**src/rtl/ts_pkg.sv**
```systemverilog
// ts_pkg: shared constants and types for the MPEG-2 TS stream receiver.
//   TS_PKT_LEN   - transport packet length in bytes
//   TS_SYNC_BYTE - value of the first byte of every packet
//   TS_PID_W     - PID field width
//   TS_CC_W      - continuity-counter field width
//   ts_state_e   - alignment FSM states
package ts_pkg;
  localparam int         TS_PKT_LEN   = 188;
  localparam logic [7:0] TS_SYNC_BYTE = 8'h47;
  localparam int         TS_PID_W     = 13;
  localparam int         TS_CC_W      = 4;

  typedef enum logic [1:0] {
    HUNT   = 2'd0,
    VERIFY = 2'd1,
    LOCK   = 2'd2
  } ts_state_e;
endpackage

```
**src/rtl/ts_header_parser.sv**
```systemverilog
// ts_header_parser: extracts TEI/PID from the 4-byte TS header of forwarded
// packets and, when built with TS_CC_CHECK_EN, checks continuity counters.
// Ports:
//   clk, rstn   - clock, asynchronous active-low reset
//   byte_in     - byte being accepted
//   byte_cnt    - position of byte_in within its packet (0..187)
//   accept      - byte_in is forwarded this cycle
//   in_lock     - alignment FSM currently in LOCK
//   pid, tei    - header fields of the current packet (registered)
//   pid_valid   - one-cycle pulse when pid/tei are updated (byte 2)
//   cc_err      - one-cycle pulse on continuity discontinuity (byte 3)
// Macro TS_CC_CHECK_EN: enables continuity tracking; otherwise cc_err is 0.
module ts_header_parser
  import ts_pkg::*;
(
  input  logic                clk,
  input  logic                rstn,
  input  logic [7:0]          byte_in,
  input  logic [7:0]          byte_cnt,
  input  logic                accept,
  input  logic                in_lock,
  output logic [TS_PID_W-1:0] pid,
  output logic                tei,
  output logic                pid_valid,
  output logic                cc_err
);

  logic [TS_PID_W-9:0] pid_hi_q, pid_hi_d;
  logic                tei_pend_q, tei_pend_d;
  logic [TS_PID_W-1:0] pid_q, pid_d;
  logic                tei_q, tei_d;
  logic                pid_valid_q, pid_valid_d;

  // Byte 1 is held until byte 2 so pid and tei change together with pid_valid.
  always_comb begin
    pid_hi_d    = pid_hi_q;
    tei_pend_d  = tei_pend_q;
    pid_d       = pid_q;
    tei_d       = tei_q;
    pid_valid_d = 1'b0;
    if (accept) begin
      case (byte_cnt)
        8'd1: begin
          pid_hi_d   = byte_in[TS_PID_W-9:0];
          tei_pend_d = byte_in[7];
        end
        8'd2: begin
          pid_d       = {pid_hi_q, byte_in};
          tei_d       = tei_pend_q;
          pid_valid_d = 1'b1;
        end
        default: ;
      endcase
    end
  end

  always_ff @(posedge clk or negedge rstn) begin
    if (!rstn) begin
      pid_hi_q    <= '0;
      tei_pend_q  <= 1'b0;
      pid_q       <= '0;
      tei_q       <= 1'b0;
      pid_valid_q <= 1'b0;
    end else begin
      pid_hi_q    <= pid_hi_d;
      tei_pend_q  <= tei_pend_d;
      pid_q       <= pid_d;
      tei_q       <= tei_d;
      pid_valid_q <= pid_valid_d;
    end
  end

  assign pid       = pid_q;
  assign tei       = tei_q;
  assign pid_valid = pid_valid_q;

`ifdef TS_CC_CHECK_EN
  logic [TS_PID_W-1:0] last_pid_q, last_pid_d;
  logic [TS_CC_W-1:0]  last_cc_q, last_cc_d;
  logic [TS_CC_W-1:0]  cc_exp;
  logic                last_vld_q, last_vld_d;
  logic                cc_err_q, cc_err_d;

  // last_vld gates the check so the first packet after (re)lock is never flagged.
  always_comb begin
    last_pid_d = last_pid_q;
    last_cc_d  = last_cc_q;
    last_vld_d = last_vld_q;
    cc_err_d   = 1'b0;
    cc_exp     = last_cc_q + 4'd1;
    if (!in_lock) begin
      last_pid_d = '0;
      last_cc_d  = '0;
      last_vld_d = 1'b0;
    end else if (accept && (byte_cnt == 8'd3)) begin
      if (last_vld_q && (pid_q == last_pid_q) && byte_in[4] &&
          (byte_in[TS_CC_W-1:0] != cc_exp)) begin
        cc_err_d = 1'b1;
      end
      last_pid_d = pid_q;
      last_cc_d  = byte_in[TS_CC_W-1:0];
      last_vld_d = 1'b1;
    end
  end

  always_ff @(posedge clk or negedge rstn) begin
    if (!rstn) begin
      last_pid_q <= '0;
      last_cc_q  <= '0;
      last_vld_q <= 1'b0;
      cc_err_q   <= 1'b0;
    end else begin
      last_pid_q <= last_pid_d;
      last_cc_q  <= last_cc_d;
      last_vld_q <= last_vld_d;
      cc_err_q   <= cc_err_d;
    end
  end

  assign cc_err = cc_err_q;
`else
  logic unused_in_lock;
  assign unused_in_lock = in_lock;
  assign cc_err         = 1'b0;
`endif

endmodule

```
**src/rtl/ts_stream_receiver.sv**
```systemverilog
// ts_stream_receiver: reader end of the output FIFO. Acquires MPEG-2 TS
// packet alignment, forwards aligned bytes with start/end markers, parses
// the header and keeps sync-error / packet statistics.
// Ports:
//   rclk, rstn    - clock, asynchronous active-low reset
//   in_word       - {valid, sync, data[7:0]}; valid at bit DATA_WIDTH
//   locked        - FSM in LOCK
//   byte_out, byte_valid, pkt_start, pkt_end - forwarded byte stream
//   pid, pid_valid, tei, cc_err - header fields / continuity error
//   sync_err_cnt  - saturating boundary/stray-sync error count
//   pkt_cnt       - wrapping count of packets completed in LOCK
// Macro TS_CC_CHECK_EN (in ts_header_parser) enables continuity checking.
// All outputs are registered: one rclk after the accepted input byte.
module ts_stream_receiver
  import ts_pkg::*;
#(
  parameter int DATA_WIDTH    = 9,
  parameter int LOCK_THRESH   = 3,
  parameter int UNLOCK_THRESH = 2,
  parameter int CNT_WIDTH     = 16
) (
  input  logic                 rclk,
  input  logic                 rstn,
  input  logic [DATA_WIDTH:0]  in_word,
  output logic                 locked,
  output logic [7:0]           byte_out,
  output logic                 byte_valid,
  output logic                 pkt_start,
  output logic                 pkt_end,
  output logic [TS_PID_W-1:0]  pid,
  output logic                 pid_valid,
  output logic                 tei,
  output logic                 cc_err,
  output logic [CNT_WIDTH-1:0] sync_err_cnt,
  output logic [CNT_WIDTH-1:0] pkt_cnt
);

  localparam logic [7:0] LAST_IDX = 8'(TS_PKT_LEN - 1);
  localparam logic [7:0] LOCK_T   = 8'(LOCK_THRESH);
  localparam logic [7:0] UNLOCK_T = 8'(UNLOCK_THRESH);

  ts_state_e            state_q, state_d;
  logic [7:0]           byte_cnt_q, byte_cnt_d;
  logic [7:0]           good_q, good_d;
  logic [7:0]           miss_q, miss_d;
  logic [CNT_WIDTH-1:0] sync_err_cnt_q, sync_err_cnt_d;
  logic [CNT_WIDTH-1:0] pkt_cnt_q, pkt_cnt_d;
  logic [7:0]           byte_out_q, byte_out_d;
  logic                 byte_valid_q, byte_valid_d;
  logic                 pkt_start_q, pkt_start_d;
  logic                 pkt_end_q, pkt_end_d;

  logic       vld, sy, boundary, good_byte, serr_inc, fwd;
  logic [7:0] dat, cnt_next;

  always_comb begin
    vld       = in_word[DATA_WIDTH];
    sy        = in_word[8];
    dat       = in_word[7:0];
    boundary  = (byte_cnt_q == 8'd0);
    good_byte = sy && (dat == TS_SYNC_BYTE);
    cnt_next  = (byte_cnt_q == LAST_IDX) ? 8'd0 : byte_cnt_q + 8'd1;

    state_d    = state_q;
    byte_cnt_d = byte_cnt_q;
    good_d     = good_q;
    miss_d     = miss_q;
    serr_inc   = 1'b0;
    fwd        = 1'b0;

    if (vld) begin
      case (state_q)
        HUNT: begin
          if (good_byte) begin
            state_d    = VERIFY;
            byte_cnt_d = 8'd1;
            good_d     = 8'd1;
          end
        end
        VERIFY: begin
          if (boundary) begin
            if (good_byte) begin
              good_d     = good_q + 8'd1;
              byte_cnt_d = cnt_next;
              // The boundary that completes lock is forwarded as byte 0.
              if (good_q + 8'd1 == LOCK_T) begin
                state_d = LOCK;
                miss_d  = 8'd0;
                fwd     = 1'b1;
              end
            end else begin
              state_d    = HUNT;
              byte_cnt_d = 8'd0;
              good_d     = 8'd0;
              serr_inc   = 1'b1;
            end
          end else if (sy) begin
            state_d    = HUNT;
            byte_cnt_d = 8'd0;
            good_d     = 8'd0;
            serr_inc   = 1'b1;
          end else begin
            byte_cnt_d = cnt_next;
          end
        end
        LOCK: begin
          byte_cnt_d = cnt_next;
          fwd        = 1'b1;
          if (boundary) begin
            if (good_byte) begin
              miss_d = 8'd0;
            end else begin
              serr_inc = 1'b1;
              miss_d   = miss_q + 8'd1;
              // Losing lock on this byte suppresses its forwarding.
              if (miss_q + 8'd1 == UNLOCK_T) begin
                state_d    = HUNT;
                byte_cnt_d = 8'd0;
                miss_d     = 8'd0;
                good_d     = 8'd0;
                fwd        = 1'b0;
              end
            end
          end else if (sy) begin
            serr_inc = 1'b1;
          end
        end
        default: state_d = HUNT;
      endcase
    end

    byte_valid_d   = fwd;
    pkt_start_d    = fwd && boundary;
    pkt_end_d      = fwd && (byte_cnt_q == LAST_IDX);
    byte_out_d     = fwd ? dat : byte_out_q;
    pkt_cnt_d      = (fwd && (byte_cnt_q == LAST_IDX)) ? pkt_cnt_q + CNT_WIDTH'(1) : pkt_cnt_q;
    sync_err_cnt_d = (serr_inc && (sync_err_cnt_q != '1)) ? sync_err_cnt_q + CNT_WIDTH'(1)
                                                          : sync_err_cnt_q;
  end

  always_ff @(posedge rclk or negedge rstn) begin
    if (!rstn) begin
      state_q        <= HUNT;
      byte_cnt_q     <= '0;
      good_q         <= '0;
      miss_q         <= '0;
      sync_err_cnt_q <= '0;
      pkt_cnt_q      <= '0;
      byte_out_q     <= '0;
      byte_valid_q   <= 1'b0;
      pkt_start_q    <= 1'b0;
      pkt_end_q      <= 1'b0;
    end else begin
      state_q        <= state_d;
      byte_cnt_q     <= byte_cnt_d;
      good_q         <= good_d;
      miss_q         <= miss_d;
      sync_err_cnt_q <= sync_err_cnt_d;
      pkt_cnt_q      <= pkt_cnt_d;
      byte_out_q     <= byte_out_d;
      byte_valid_q   <= byte_valid_d;
      pkt_start_q    <= pkt_start_d;
      pkt_end_q      <= pkt_end_d;
    end
  end

  ts_header_parser u_hdr (
    .clk       (rclk),
    .rstn      (rstn),
    .byte_in   (dat),
    .byte_cnt  (byte_cnt_q),
    .accept    (fwd),
    .in_lock   (state_q == LOCK),
    .pid       (pid),
    .tei       (tei),
    .pid_valid (pid_valid),
    .cc_err    (cc_err)
  );

  assign locked       = (state_q == LOCK);
  assign byte_out     = byte_out_q;
  assign byte_valid   = byte_valid_q;
  assign pkt_start    = pkt_start_q;
  assign pkt_end      = pkt_end_q;
  assign sync_err_cnt = sync_err_cnt_q;
  assign pkt_cnt      = pkt_cnt_q;

endmodule

```
**config.mk**
```make
export PLATFORM = ihp-sg13g2
export DESIGN_NAME = ts_stream_receiver
export DESIGN_NICKNAME = d
export VERILOG_FILES = /design/src/rtl/ts_pkg.sv /design/src/rtl/ts_header_parser.sv /design/src/rtl/ts_stream_receiver.sv
export SDC_FILE = /design/constraint.sdc
export NUM_CORES = 1
export LEC_CHECK = 0
export ABC_CLOCK_PERIOD_IN_PS = 3050
export BUFFER_PORTS_ARGS = -buffer_cell sg13g2_buf_1
export CAP_MARGIN = 20
export CORE_ASPECT_RATIO = 1.2
export CORE_MARGIN = 22
export CORE_UTILIZATION = 40
export CTS_CLUSTER_DIAMETER = 80
export CTS_CLUSTER_SIZE = 4
export DETAILED_ROUTE_END_ITERATION = 12
export PLACE_DENSITY = 0.6
export RECOVER_POWER = 25
export SYNTH_ARGS = -nofsm -noshare
export SYNTH_HDL_FRONTEND = slang
export SYNTH_SLANG_ARGS = --single-unit
```
**constraint.sdc**
```tcl
create_clock -name rclk -period 3.05 [get_ports rclk]
set_input_delay 0.305 -clock rclk [delete_from_list [all_inputs] [get_ports rclk]]
set_output_delay 0.305 -clock rclk [all_outputs]
set_load 0.03 [all_outputs]
```
==> results of run 1 <==
==> worst max-delay path by stage <==
stage	from	slack [ns]	cells past startpoint	to
3_5_place_dp	in_word[8]	1.16	9	byte_out[6]
2_1_floorplan	byte_cnt_q[2]	1.61	10	u_hdr.pid[10]
6_report	state_q[0]	1.19	7	sync_err_cnt[14]
3_3_place_gp	in_word[8]	1.22	9	byte_out[6]
4_1_cts	state_q[0]	1.22	9	byte_out[6]
5_1_grt	state_q[0]	1.04	7	sync_err_cnt[14]
==> cells in the mapped netlist <==
cell type / n / area [sq um]
or3_1: 9 / 114
and2_1: 18 / 163
a21oi_1: 21 / 191
and4_1: 8 / 116
nor4_1: 8 / 87.1
nand3_1: 32 / 290
tielo: 1 / 7.26
a21o_1: 7 / 88.9
and3_1: 8 / 102
o21ai_1: 26 / 236
nor3_2: 1 / 16.3
nor4_2: 4 / 87.1
nor2b_1: 7 / 63.5
xor2_1: 4 / 58.1
inv_4: 1 / 10.9
a22oi_1: 9 / 97.6
or4_1: 2 / 29.0
a221oi_1: 9 / 131
nor3_1: 10 / 90.7
nand4_1: 37 / 403
nor2_1: 12 / 87.1
mux2_1: 26 / 472
xnor2_1: 26 / 377
a21oi_2: 1 / 14.5
inv_1: 26 / 142
buf_16: 1 / 45.4
nand2b_1: 4 / 36.3
or2_1: 2 / 18.1
buf_1: 22 / 160
dfrbpq_1: 90 / 4410
nand3b_1: 4 / 50.8
buf_4: 9 / 131
nand2_1: 33 / 240
buf_2: 7 / 63.5
==> per-stage QoR <==
step	hold WS, ns	cells	area [sq um]	util (%)	power [uW]
2_1_floorplan	0.285	485	8630	-	2390
3_3_place_gp	0.269	554	9010	42.4	2530
3_5_place_dp	0.272	554	9010	42.4	2540
4_1_cts	0.213	577	9800	46.1	3710
5_1_grt	0.228	577	9790	46.0	3820
6_report	0.231	577	9790	46.0	3670
==> critical path, stage by stage, from the launching register on <==
cell	delay, ns
dfrbpq_1	0.17
nand2b_1	0.15
inv_1	0.21
nand2_1	0.23
a221oi_1	0.43
buf_1	0.24
nand3_1	0.15
mux2_1	0.16
==> cell type report <==
class | instances | area [sq um] | area share [%]
Clock buffer | 17 | 749 | 7.66
Clock inverter | 6 | 32.7 | 0.334
Inverter | 27 | 147 | 1.50
Multi-Input combinational cell | 328 | 3660 | 37.4
Sequential cell | 90 | 4410 | 45.0
Tie cell | 1 | 7.26 | 0.0741
Timing Repair Buffer | 108 | 784 | 8.01
==> flip-flops by register name (all words and copies together), names as in the netlist, 2 cells and up <==
name	flops
good_q	8
u_hdr.pid	13
state_q	2
sync_err_cnt	16
miss_q	8
u_hdr.pid_hi_q	5
byte_cnt_q	8
byte_out	8
pkt_cnt	16
==> kinds of logic after synthesis <==
family | Yosys count | share of synthesized area (%)
AOI/OAI and AO/OA | 73 | 8.79
xor gates and xnor gates | 30 | 5.05
buffers and inverters | 66 | 6.39
DFF | 90 | 51.1
and+or+nand+nor | 199 | 23.1
other | 1 | 0.0841
muxes | 26 | 5.47
==> power by group <==
group	internal [uW]	switching, uW	total, uW
Clock	790	366	1160
Sequential	1900	119	2020
Combinational	193	306	499
==> metal layers <==
metal   track usage, %  vias to the layer above
Metal5               0                        -
Metal2            15.4                     1768
Metal1               -                     1980
Metal4               0                        0
Metal3            9.54                       79
==> results.md, run 1 <==
* Status: finished, violations left
* Failing checks: fanout limit
* Mapped cell area at 0.00863 sq mm
* Metal3 wire len at 7290 um
* FF-to-FF setup slack at 1.19 ns
* Leakage at 0.774 uW
* Mean Syn Cell Area at 17.8 sq um
* WL final at 16000 um
* First DRT Iteration DRCs at 222
* Fmax at 536 MHz
* Worst endpoint data arrival time at 2.04 ns
* Final Net Count at 585
* CORE AREA at 0.0213 sq mm
* DP Wirelength at 12500 um
* Netlist cell types at 34
* Layout area overhead at 13.5%
* # hold bufs at CTS at 0
* Die area at 0.0365 sq mm
* First-pass GRT wire length at 25500 um
* CTS sink count at 90
* TAP cells at 0
* Setup ws final at 1.19 ns
* Post-CTS Setup Bufs at 0
* Pre-CTS setup slack at 1.16 ns
* Max FO, Critical Path at 8
* Initial antenna violation count at 0
* Peak VDD IR at 3.84 mV
* ANT nets after route at 0
* Number of port buffers at 70
* CP Capture Type: flop
* Hold_sp: in_word[6]
* Max transition margin at 82.1%
* Commonest non-fill, non-tap cell in the layout: buf_1
* Most frequent cells in the layout: 108 x buf_1, 90 x dfrbpq_1, 37 x nand4_1
* RSZ-0062 raised after global routing: false
* Drt via density at 6.63
* Starting Density at 40.6%
* Post-route minimum period at 1.86 ns
* RD Place Congestion at 0.511
* Via count at 3827
* Final Setup Violations at 0
* FF-to-FF path depth at 7
* Period utilization at 61.1%
* Remaining routing DRC violations at 0
* Wire length on Metal4 at 455 um
* Register area share after synthesis at 51.1%
* Worst hold path depth at 2
* Max_cap viols at 0
* Max-fanout violation count at 1
* Die Height at 205 um
* Die X at 178 um
* Average wire per standard cell at 27.7 um
* Final setup TNS at 0 ns
* Mapped Cells at 485
* Least-Margin Pin Slew at 0.448 ns
* CTS buffer count at 17
* DRT Metal2 WL at 8230 um
* Clock skew at 0.00643 ns
* Fin. Hold Viols at 0
* Critical path class: flop to flop
* Pre-antenna DRT Iters at 4
* Hold/Removal Path Class: primary input to flop
* Worst Hold Path EP: u_hdr.pid[6]
* Fill cell count at 1228
* Via count of the first global-routing pass at 3977
* Largest net degree at the start of global routing at 17
* Row cnt at 42
* FF-to-FF End: sync_err_cnt[14]
* Post-Syn Nets at 497
* Max H-tree Level at 4
* Total Routing Usage GR at 6.07%
* Startpoint Class: flop
* Clk root buf: buf_8
* # IOs at 72
* Power density cells at 375 mW/mm^2
* Layout cell share with drive strength beyond 1 at 3.99%
* Worst-Skew Late Latency at 0.29 ns
* CTS resizes at 0
* Total gr overflow at 0
* CTS Buffer Depth at 2
* Synth warn at 1
* Post-synthesis register bit count at 90
* Reg-to-reg startpoint: state_q[0]
* CTS tree: built
* Highest metal used: Metal4
* Ant diodes at 0
* Clock Pin Slew Worst Setup and Hold Paths at 0.03 ns
* Final Max Tran Viols at 0
* Worst path required time at 3.22 ns
No activity file was read; power rests on OpenSTA's default activity.
==> run 2, diff against run 1 <==
--- a/config.mk
+++ b/config.mk
@@ -5,7 +5,7 @@
 export SDC_FILE = /design/constraint.sdc
 export NUM_CORES = 1
 export LEC_CHECK = 0
-export ABC_CLOCK_PERIOD_IN_PS = 3050
+export ABC_CLOCK_PERIOD_IN_PS = 1550
 export BUFFER_PORTS_ARGS = -buffer_cell sg13g2_buf_1
 export CAP_MARGIN = 20
 export CORE_ASPECT_RATIO = 1.2
@@ -14,7 +14,7 @@
 export CTS_CLUSTER_DIAMETER = 80
 export CTS_CLUSTER_SIZE = 4
 export DETAILED_ROUTE_END_ITERATION = 12
-export PLACE_DENSITY = 0.6
+export PLACE_DENSITY = 0.62
 export RECOVER_POWER = 25
 export SYNTH_ARGS = -nofsm -noshare
 export SYNTH_HDL_FRONTEND = slang
==> constraint.sdc (replaced) <==
create_clock -name rclk -period 1.55 [get_ports rclk]
set_input_delay 0.155 -clock rclk [delete_from_list [all_inputs] [get_ports rclk]]
set_output_delay 0.155 -clock rclk [all_outputs]
set_load 0.03 [all_outputs]
==> results.md, run 2 (synthesis gave the netlist of run 1 again) <==
* Wire length on Metal4 at 606 um (was 455 um)
* # hold bufs at CTS at 0 (unchanged)
* Period utilization at 93.9% (was 61.1%)
* Row cnt at 42 (unchanged)
* Metal3 wire len at 7360 um (was 7290 um)
* Total Routing Usage GR at 6.29% (was 6.07%)
* Hold/Removal Path Class: primary input to flop (unchanged)
* Fmax at 687 MHz (was 536 MHz)
* Worst endpoint data arrival time at 1.64 ns (was 2.04 ns)
* Pre-antenna DRT Iters at 4 (unchanged)
* CTS sink count at 90 (unchanged)
* Via count of the first global-routing pass at 4039 (was 3977)
* Max FO, Critical Path at 5 (was 8)
* Leakage at 0.748 uW (was 0.774 uW)
* Clock skew at 0.0145 ns (was 0.00643 ns)
* Final Setup Violations at 0 (unchanged)
* Ant diodes at 0 (unchanged)
* Fin. Hold Viols at 0 (unchanged)
* Failing checks: fanout limit (unchanged)
* NetSw at 1580 uW (was 791 uW)
* Clk root buf: buf_8 (unchanged)
* Total gr overflow at 0 (unchanged)
* Status: finished, violations left (unchanged)
* DRT Metal2 WL at 8590 um (was 8230 um)
* Combinational share of power at 14.3% (was 13.6%)
* Final Core Density at 47.8% (was 46.0%)
* Starting Density at 40.6% (unchanged)
* Worst path required time at 1.73 ns (was 3.22 ns)
* Reg power frac at 54.5% (was 54.9%)
* Drt via density at 6.53 (was 6.63)
* RD Place Congestion at 0.508 (was 0.511)
* Most frequent cells in the layout: 142 x buf_1, 90 x dfrbpq_1, 37 x nand4_1 (was 108 x buf_1, 90 x dfrbpq_1, 37 x nand4_1)
* Layout cell share with drive strength beyond 1 at 5.97% (was 3.99%)
* WL final at 16600 um (was 16000 um)
* Largest net degree at the start of global routing at 17 (unchanged)
* Max-fanout violation count at 1 (unchanged)
* Die X at 178 um (unchanged)
* Least-Margin Pin Slew at 0.303 ns (was 0.448 ns)
* Die Height at 205 um (unchanged)
* RSZ-0062 raised after global routing: true (was false)
* Die area at 0.0365 sq mm (unchanged)
* Critical path class: flop to flop (unchanged)
* CTS Buffer Depth at 2 (unchanged)
* First DRT Iteration DRCs at 188 (was 222)
* Remaining routing DRC violations at 0 (unchanged)
* CORE AREA at 0.0213 sq mm (unchanged)
* CTS buffer count at 17 (unchanged)
* Max_cap viols at 0 (unchanged)
* ANT nets after route at 0 (unchanged)
* Via count at 4050 (was 3827)
* Net Sw Frac at 21.6% (was 21.5%)
* Startpoint Class: flop (unchanged)
* FF-to-FF setup slack at 0.09 ns (was 1.19 ns)
* Placed cells at 592 (was 554)
* Final Max Tran Viols at 0 (unchanged)
* CTS tree: built (unchanged)
* Peak VDD IR at 6.10 mV (was 3.84 mV)
* Number of port buffers at 70 (unchanged)
* # IOs at 72 (unchanged)
* Max transition margin at 87.9% (was 82.1%)
* Worst-Skew Late Latency at 0.30 ns (was 0.29 ns)
* Clock Pin Slew Worst Setup and Hold Paths at 0.03 ns (about the same)
* Initial antenna violation count at 0 (unchanged)
* Layout area overhead at 17.9% (was 13.5%)
* Post-route minimum period at 1.46 ns (was 1.86 ns)
* CP Capture Type: flop (unchanged)
* Average wire per standard cell at 26.7 um (was 27.7 um)
* First-pass GRT wire length at 26500 um (was 25500 um)
* TAP cells at 0 (unchanged)
* Power density cells at 716 mW/mm^2 (was 375 mW/mm^2)
* Power share of the clock group at 31.2% (was 31.5%)
* DP Wirelength at 12900 um (was 12500 um)
* Internal at 5710 uW (was 2880 uW)
* Layout Cells excl Fill at 620 (was 577)
* Fill cell count at 1231 (was 1228)
* Max H-tree Level at 4 (unchanged)
* Final Net Count at 628 (was 585)
* Commonest non-fill, non-tap cell in the layout: buf_1 (unchanged)
==> run 2: worst paths after layout <==
| path | start | cells past startpoint | endpoint |
|---|---|---|---|
| setup / recovery | byte_cnt_q[6] | 8 | pkt_cnt[10] |
| hold / removal | in_word[5] | 2 | u_hdr.pid[5] |
| setup reg to reg | byte_cnt_q[6] | 8 | pkt_cnt[10] |
| hold reg to reg | pkt_cnt[15] | 1 | pkt_cnt[15] |
| max in group asynchronous | rstn | 3 | u_hdr.pid[12] |
| min in group asynchronous | rstn | 1 | sync_err_cnt[7] |
==> run 2: cell type report <==
type                            instances  area (sq um)  area share (%)
Inverter                               27           152            1.50
Clock inverter                          6          32.7           0.321
Clock buffer                           17           749            7.37
Tie cell                                1          7.26          0.0714
Timing Repair Buffer                  151          1120            11.0
Multi-Input combinational cell        328          3700            36.3
Sequential cell                        90          4410            43.4
==> run 2: worst max-delay path, cell delays in order, from the launching register on <==
cell and delay, ns:
dfrbpq_1 0.19, buf_1 0.11, nor2_1 0.17, nand4_1 0.18
buf_1 0.16, nor4_2 0.18, buf_1 0.13, nand3_1 0.10
xnor2_1 0.11
==> run 2: power groups by stage <==
stage          Combinational (uW)  Sequential, uW  Clock, uW
5_1_grt                      1150            4010       2400
4_1_cts                      1040            3970       2320
2_1_floorplan                 533            4170          0
3_3_place_gp                 1020            3980          0
6_report                     1040            3970       2270
3_5_place_dp                 1040            4000          0
==> run 2: through the flow <==
step,cell area (sq um),TNS (ns),hold slack [ns],total power (uW),worst slack (ns)
2_1_floorplan,8630,0,0.252,4700,0.110
3_3_place_gp,9310,0,0.269,5000,0.0645
3_5_place_dp,9310,0,0.272,5040,0.0438
4_1_cts,10100,0,0.0609,7330,0.0505
5_1_grt,10200,-0.0390,0.0680,7560,-0.0337
6_report,10200,0,0.0865,7280,0.0947
==> run 2: layer usage <==
| layer | GRT usage, % | vias to the layer above | share of wire [%] |
|---|---|---|---|
| Metal1 | - | 2064 | - |
| Metal2 | 16.1 | 1856 | 52 |
| Metal3 | 9.77 | 126 | 44 |
| Metal4 | 0.0372 | 4 | 3.7 |
| Metal5 | 0 | - | 0.14 |
==> run 2: what timing repair did <==
item | CTS | global route
gates resized for setup | 0 | 5
setup endpoints to repair | 0 | 42
setup buffers | 0 | 5
==> run 3, diff against run 2 <==
--- a/config.mk
+++ b/config.mk
@@ -11,11 +11,12 @@
 export CORE_ASPECT_RATIO = 1.2
 export CORE_MARGIN = 22
 export CORE_UTILIZATION = 40
-export CTS_CLUSTER_DIAMETER = 80
-export CTS_CLUSTER_SIZE = 4
+export CTS_CLUSTER_DIAMETER = 50
+export CTS_CLUSTER_SIZE = 7
 export DETAILED_ROUTE_END_ITERATION = 12
-export PLACE_DENSITY = 0.62
+export PLACE_DENSITY = 0.63
 export RECOVER_POWER = 25
 export SYNTH_ARGS = -nofsm -noshare
 export SYNTH_HDL_FRONTEND = slang
+export SYNTH_HIERARCHICAL = 1
 export SYNTH_SLANG_ARGS = --single-unit
==> results.md, run 3 <==
* Max_cap viols at 0 (unchanged)
* DP Wirelength at 11300 um (was 12900 um)
* First-pass GRT wire length at 22400 um (was 26500 um)
* Critical path launch point: good_q[3] (was byte_cnt_q[6])
* FF-to-FF setup slack at 0.04 ns (was 0.09 ns)
* Starting Density at 40.8% (was 40.6%)
* Layout cell share with drive strength beyond 1 at 9.45% (was 5.97%)
* Layout area overhead at 24.6% (was 17.9%)
* Final Core Density at 50.8% (was 47.8%)
* First DRT Iteration DRCs at 156 (was 188)
* Row cnt at 40 (was 42)
* Reg-to-reg startpoint: good_q[3] (was byte_cnt_q[6])
* Yosys top cell area share at 56.0% (was 51.1%)
* Pre-antenna DRT Iters at 4 (unchanged)
* Max-fanout violation count at 1 (unchanged)
* Crit-path cells: nor4_2 > and4_1 > nand4_1 > o21ai_1 > nand2_2 > inv_4 > nor2b_2 > nand4_1 > buf_4 > buf_2 > mux2_2 (was buf_1 > nor2_1 > nand4_1 > buf_1 > nor4_2 > buf_1 > nand3_1 > xnor2_1)
* Startpoint Class: flop (unchanged)
* TAP cells at 0 (unchanged)
* Final Max Tran Viols at 0 (unchanged)
* RSZ-0062 raised after global routing: true (unchanged)
* Largest net degree at the start of global routing at 17 (unchanged)
* Max FO, Critical Path at 4 (was 5)
* Commonest cells post-synth: 90 x dfrbpq_1, 36 x o21ai_1, 35 x nand2_1 (was 90 x dfrbpq_1, 37 x nand4_1, 33 x nand2_1)
* Synth warn at 4 (was 1)
* Die X at 172 um (was 178 um)
* Number of port buffers at 70 (unchanged)
* FF-to-FF End: u_hdr/pid[12] (was pkt_cnt[10])
* RD Place Congestion at 0.501 (was 0.508)
* Worst endpoint data arrival time at 1.69 ns (was 1.64 ns)
* CTS Buffer Depth at 2 (unchanged)
* ANT nets after route at 0 (unchanged)
* Leakage at 0.651 uW (was 0.748 uW)
* Least-Margin Pin Slew at 0.389 ns (was 0.303 ns)
* Clk root buf: buf_8 (unchanged)
* Via count of the first global-routing pass at 3476 (was 4039)
* # hold bufs at CTS at 0 (unchanged)
* Drt via density at 5.89 (was 6.53)
* Synth area leader: dfrbpq_1 (unchanged)
* Total Routing Usage GR at 5.88% (was 6.29%)
* WHS at 0.0845 ns (was 0.0865 ns)
* Hold/Removal Path Class: primary input to flop (unchanged)
* Die Height at 198 um (was 205 um)
* Fmax at 661 MHz (was 687 MHz)
* Register area share after synthesis at 56.0% (was 51.1%)
* Prevailing post-synth register cell: dfrbpq_1 (unchanged)
* Mapped cell area at 0.00788 sq mm (was 0.00863 sq mm)
* Most common cell in the netlist: dfrbpq_1 (unchanged)
* Clock Pin Slew Worst Setup and Hold Paths at 0.03 ns (about the same)
* Post-Syn Nets at 421 (was 497)
* Peak VDD IR at 45.4 mV (was 6.10 mV)
* Power density cells at 567 mW/mm^2 (was 716 mW/mm^2)
* Slowest CP cell: dfrbpq_2 (was dfrbpq_1)
* Die area at 0.0340 sq mm (was 0.0365 sq mm)
* Failing checks: fanout limit (unchanged)
* Max H-tree Level at 4 (unchanged)
* Post-synthesis register bit count at 90 (unchanged)
* CP Capture Type: flop (unchanged)
* CP dominant cell by count: nand4_1 (was buf_1)
* Period utilization at 97.7% (was 93.9%)
* Crit path largest cell delay at 0.19 ns (about the same)
* Commonest non-fill, non-tap cell in the layout: buf_1 (unchanged)
* WL final at 14300 um (was 16600 um)
* Fin. Hold Viols at 0 (unchanged)
* Final Net Count at 581 (was 628)
* Final Setup Violations at 0 (unchanged)
* Max transition margin at 84.5% (was 87.9%)
* Remaining routing DRC violations at 0 (unchanged)
* Average wire per standard cell at 24.6 um (was 26.7 um)
* Mean Syn Cell Area at 19.3 sq um (was 17.8 sq um)
* Clock skew at 0.00581 ns (was 0.0145 ns)
* Via count at 3426 (was 4050)
* CORE AREA at 0.0193 sq mm (was 0.0213 sq mm)
* Netlist cell types at 34 (unchanged)
* FF-to-FF path depth at 11 (was 8)
* Synth area leaders: dfrbpq_1 56%, mux2_1 6.5%, xnor2_1 5.5%, o21ai_1 4.1%, nand2_1 3.2% (was dfrbpq_1 51%, mux2_1 5.5%, nand4_1 4.7%, xnor2_1 4.4%, nand3_1 3.4%)
* Mapped Cells at 409 (was 485)
* # IOs at 72 (unchanged)
* Ant diodes at 0 (unchanged)
* CTS sink count at 90 (unchanged)
* Initial antenna violation count at 0 (unchanged)
* Total gr overflow at 0 (unchanged)
* CTS buffer count at 17 (unchanged)
* Critical path class: flop to flop (unchanged)
* Post-route minimum period at 1.51 ns (was 1.46 ns)
* CTS tree: built (unchanged)
* Most frequent cells in the layout: 151 x buf_1, 83 x dfrbpq_1, 36 x o21ai_1 (was 142 x buf_1, 90 x dfrbpq_1, 37 x nand4_1)
* Status: finished, violations left (unchanged)
* Worst-Skew Late Latency at 0.30 ns (about the same)
* Crit path to: u_hdr/pid[12] (was pkt_cnt[10])
* Worst path required time at 1.73 ns (about the same)
run 3: final cells by class:
| type | instances | area (sq um) |
|---|---|---|
| fill | 1087 | 9490 |
| sequential | 90 | 4420 |
| multi-input combinational | 293 | 3240 |
| timing repair buffer | 155 | 1240 |
| clock buffer | 26 | 815 |
| inverter | 11 | 65.3 |
| clock inverter | 6 | 32.7 |
| tie | 1 | 7.26 |
run 3: cells by family (layout without fill, tap and decap cells):
family / count (synthesis) / count (layout) / share of synthesized area, %
AND/OR/NAND/NOR: 171 / 171 / 20.2
flip-flops: 90 / 90 / 56.0
AO/OA/AOI/OAI: 54 / 54 / 6.38
XOR/XNOR: 34 / 34 / 6.27
multiplexers: 34 / 34 / 7.97
buffers and inverters: 25 / 198 / 3.13
other: 1 / 1 / 0.0921
run 3: power by group:
group	switching (uW)	internal, uW
combinational	59.9	24.9
sequential	1.47	3130
clock	727	1620
total	788	4780
run 3: repair_timing:
action	in CTS	in global routing
setup endpoints to repair	16	43
pin swaps	2	8
setup buffers	2	7
hold endpoints to repair	0	0
resized for setup	1	9
run 3: metal layers:
layer	global-route usage [%]	part of all wire [%]	vias up	wire length, um
Metal5	0	0	-	0
Metal4	0	2.3	0	334
Metal3	8.42	40	84	5740
Metal2	15.9	57	1507	8220
Metal1	-	-	1835	-
run 3: critical path, delay by kind of cell (launching register included):
family / cells / cell delay [ns]
simple gates: 6 / 0.74
buf+inv: 3 / 0.24
flops: 1 / 0.19
mux: 1 / 0.14
compound gates: 1 / 0.08
run 3: through the flow:
| step | instance area (sq um) | cells | setup TNS, ns | power [uW] | worst slack (ns) |
|---|---|---|---|---|---|
| after detailed placement | 8850 | 542 | -0.340 | 3250 | -0.0408 |
| after global routing | 9820 | 582 | -1.34 | 5710 | -0.0756 |
| after global placement | 8850 | 542 | -0.00338 | 3250 | -0.00338 |
| after CTS | 9710 | 576 | 0 | 5610 | 0.00240 |
| final | 9820 | 582 | 0 | 5570 | 0.0362 |
| after floorplan | 7910 | 409 | -0.188 | 3190 | -0.0209 |
run 3: worst min-delay path by stage:
stage	start	to	slack, ns	cells after the start
finish	in_word[5]	u_hdr/pid[5]	0.08	2
global route	in_word[5]	u_hdr/pid[5]	0.07	2
CTS	in_word[5]	u_hdr/pid[5]	0.06	2
detailed placement	pkt_cnt[15]	pkt_cnt[15]	0.28	1
global placement	pkt_cnt[15]	pkt_cnt[15]	0.27	1
floorplan	in_word[9]	pkt_end	0.24	2
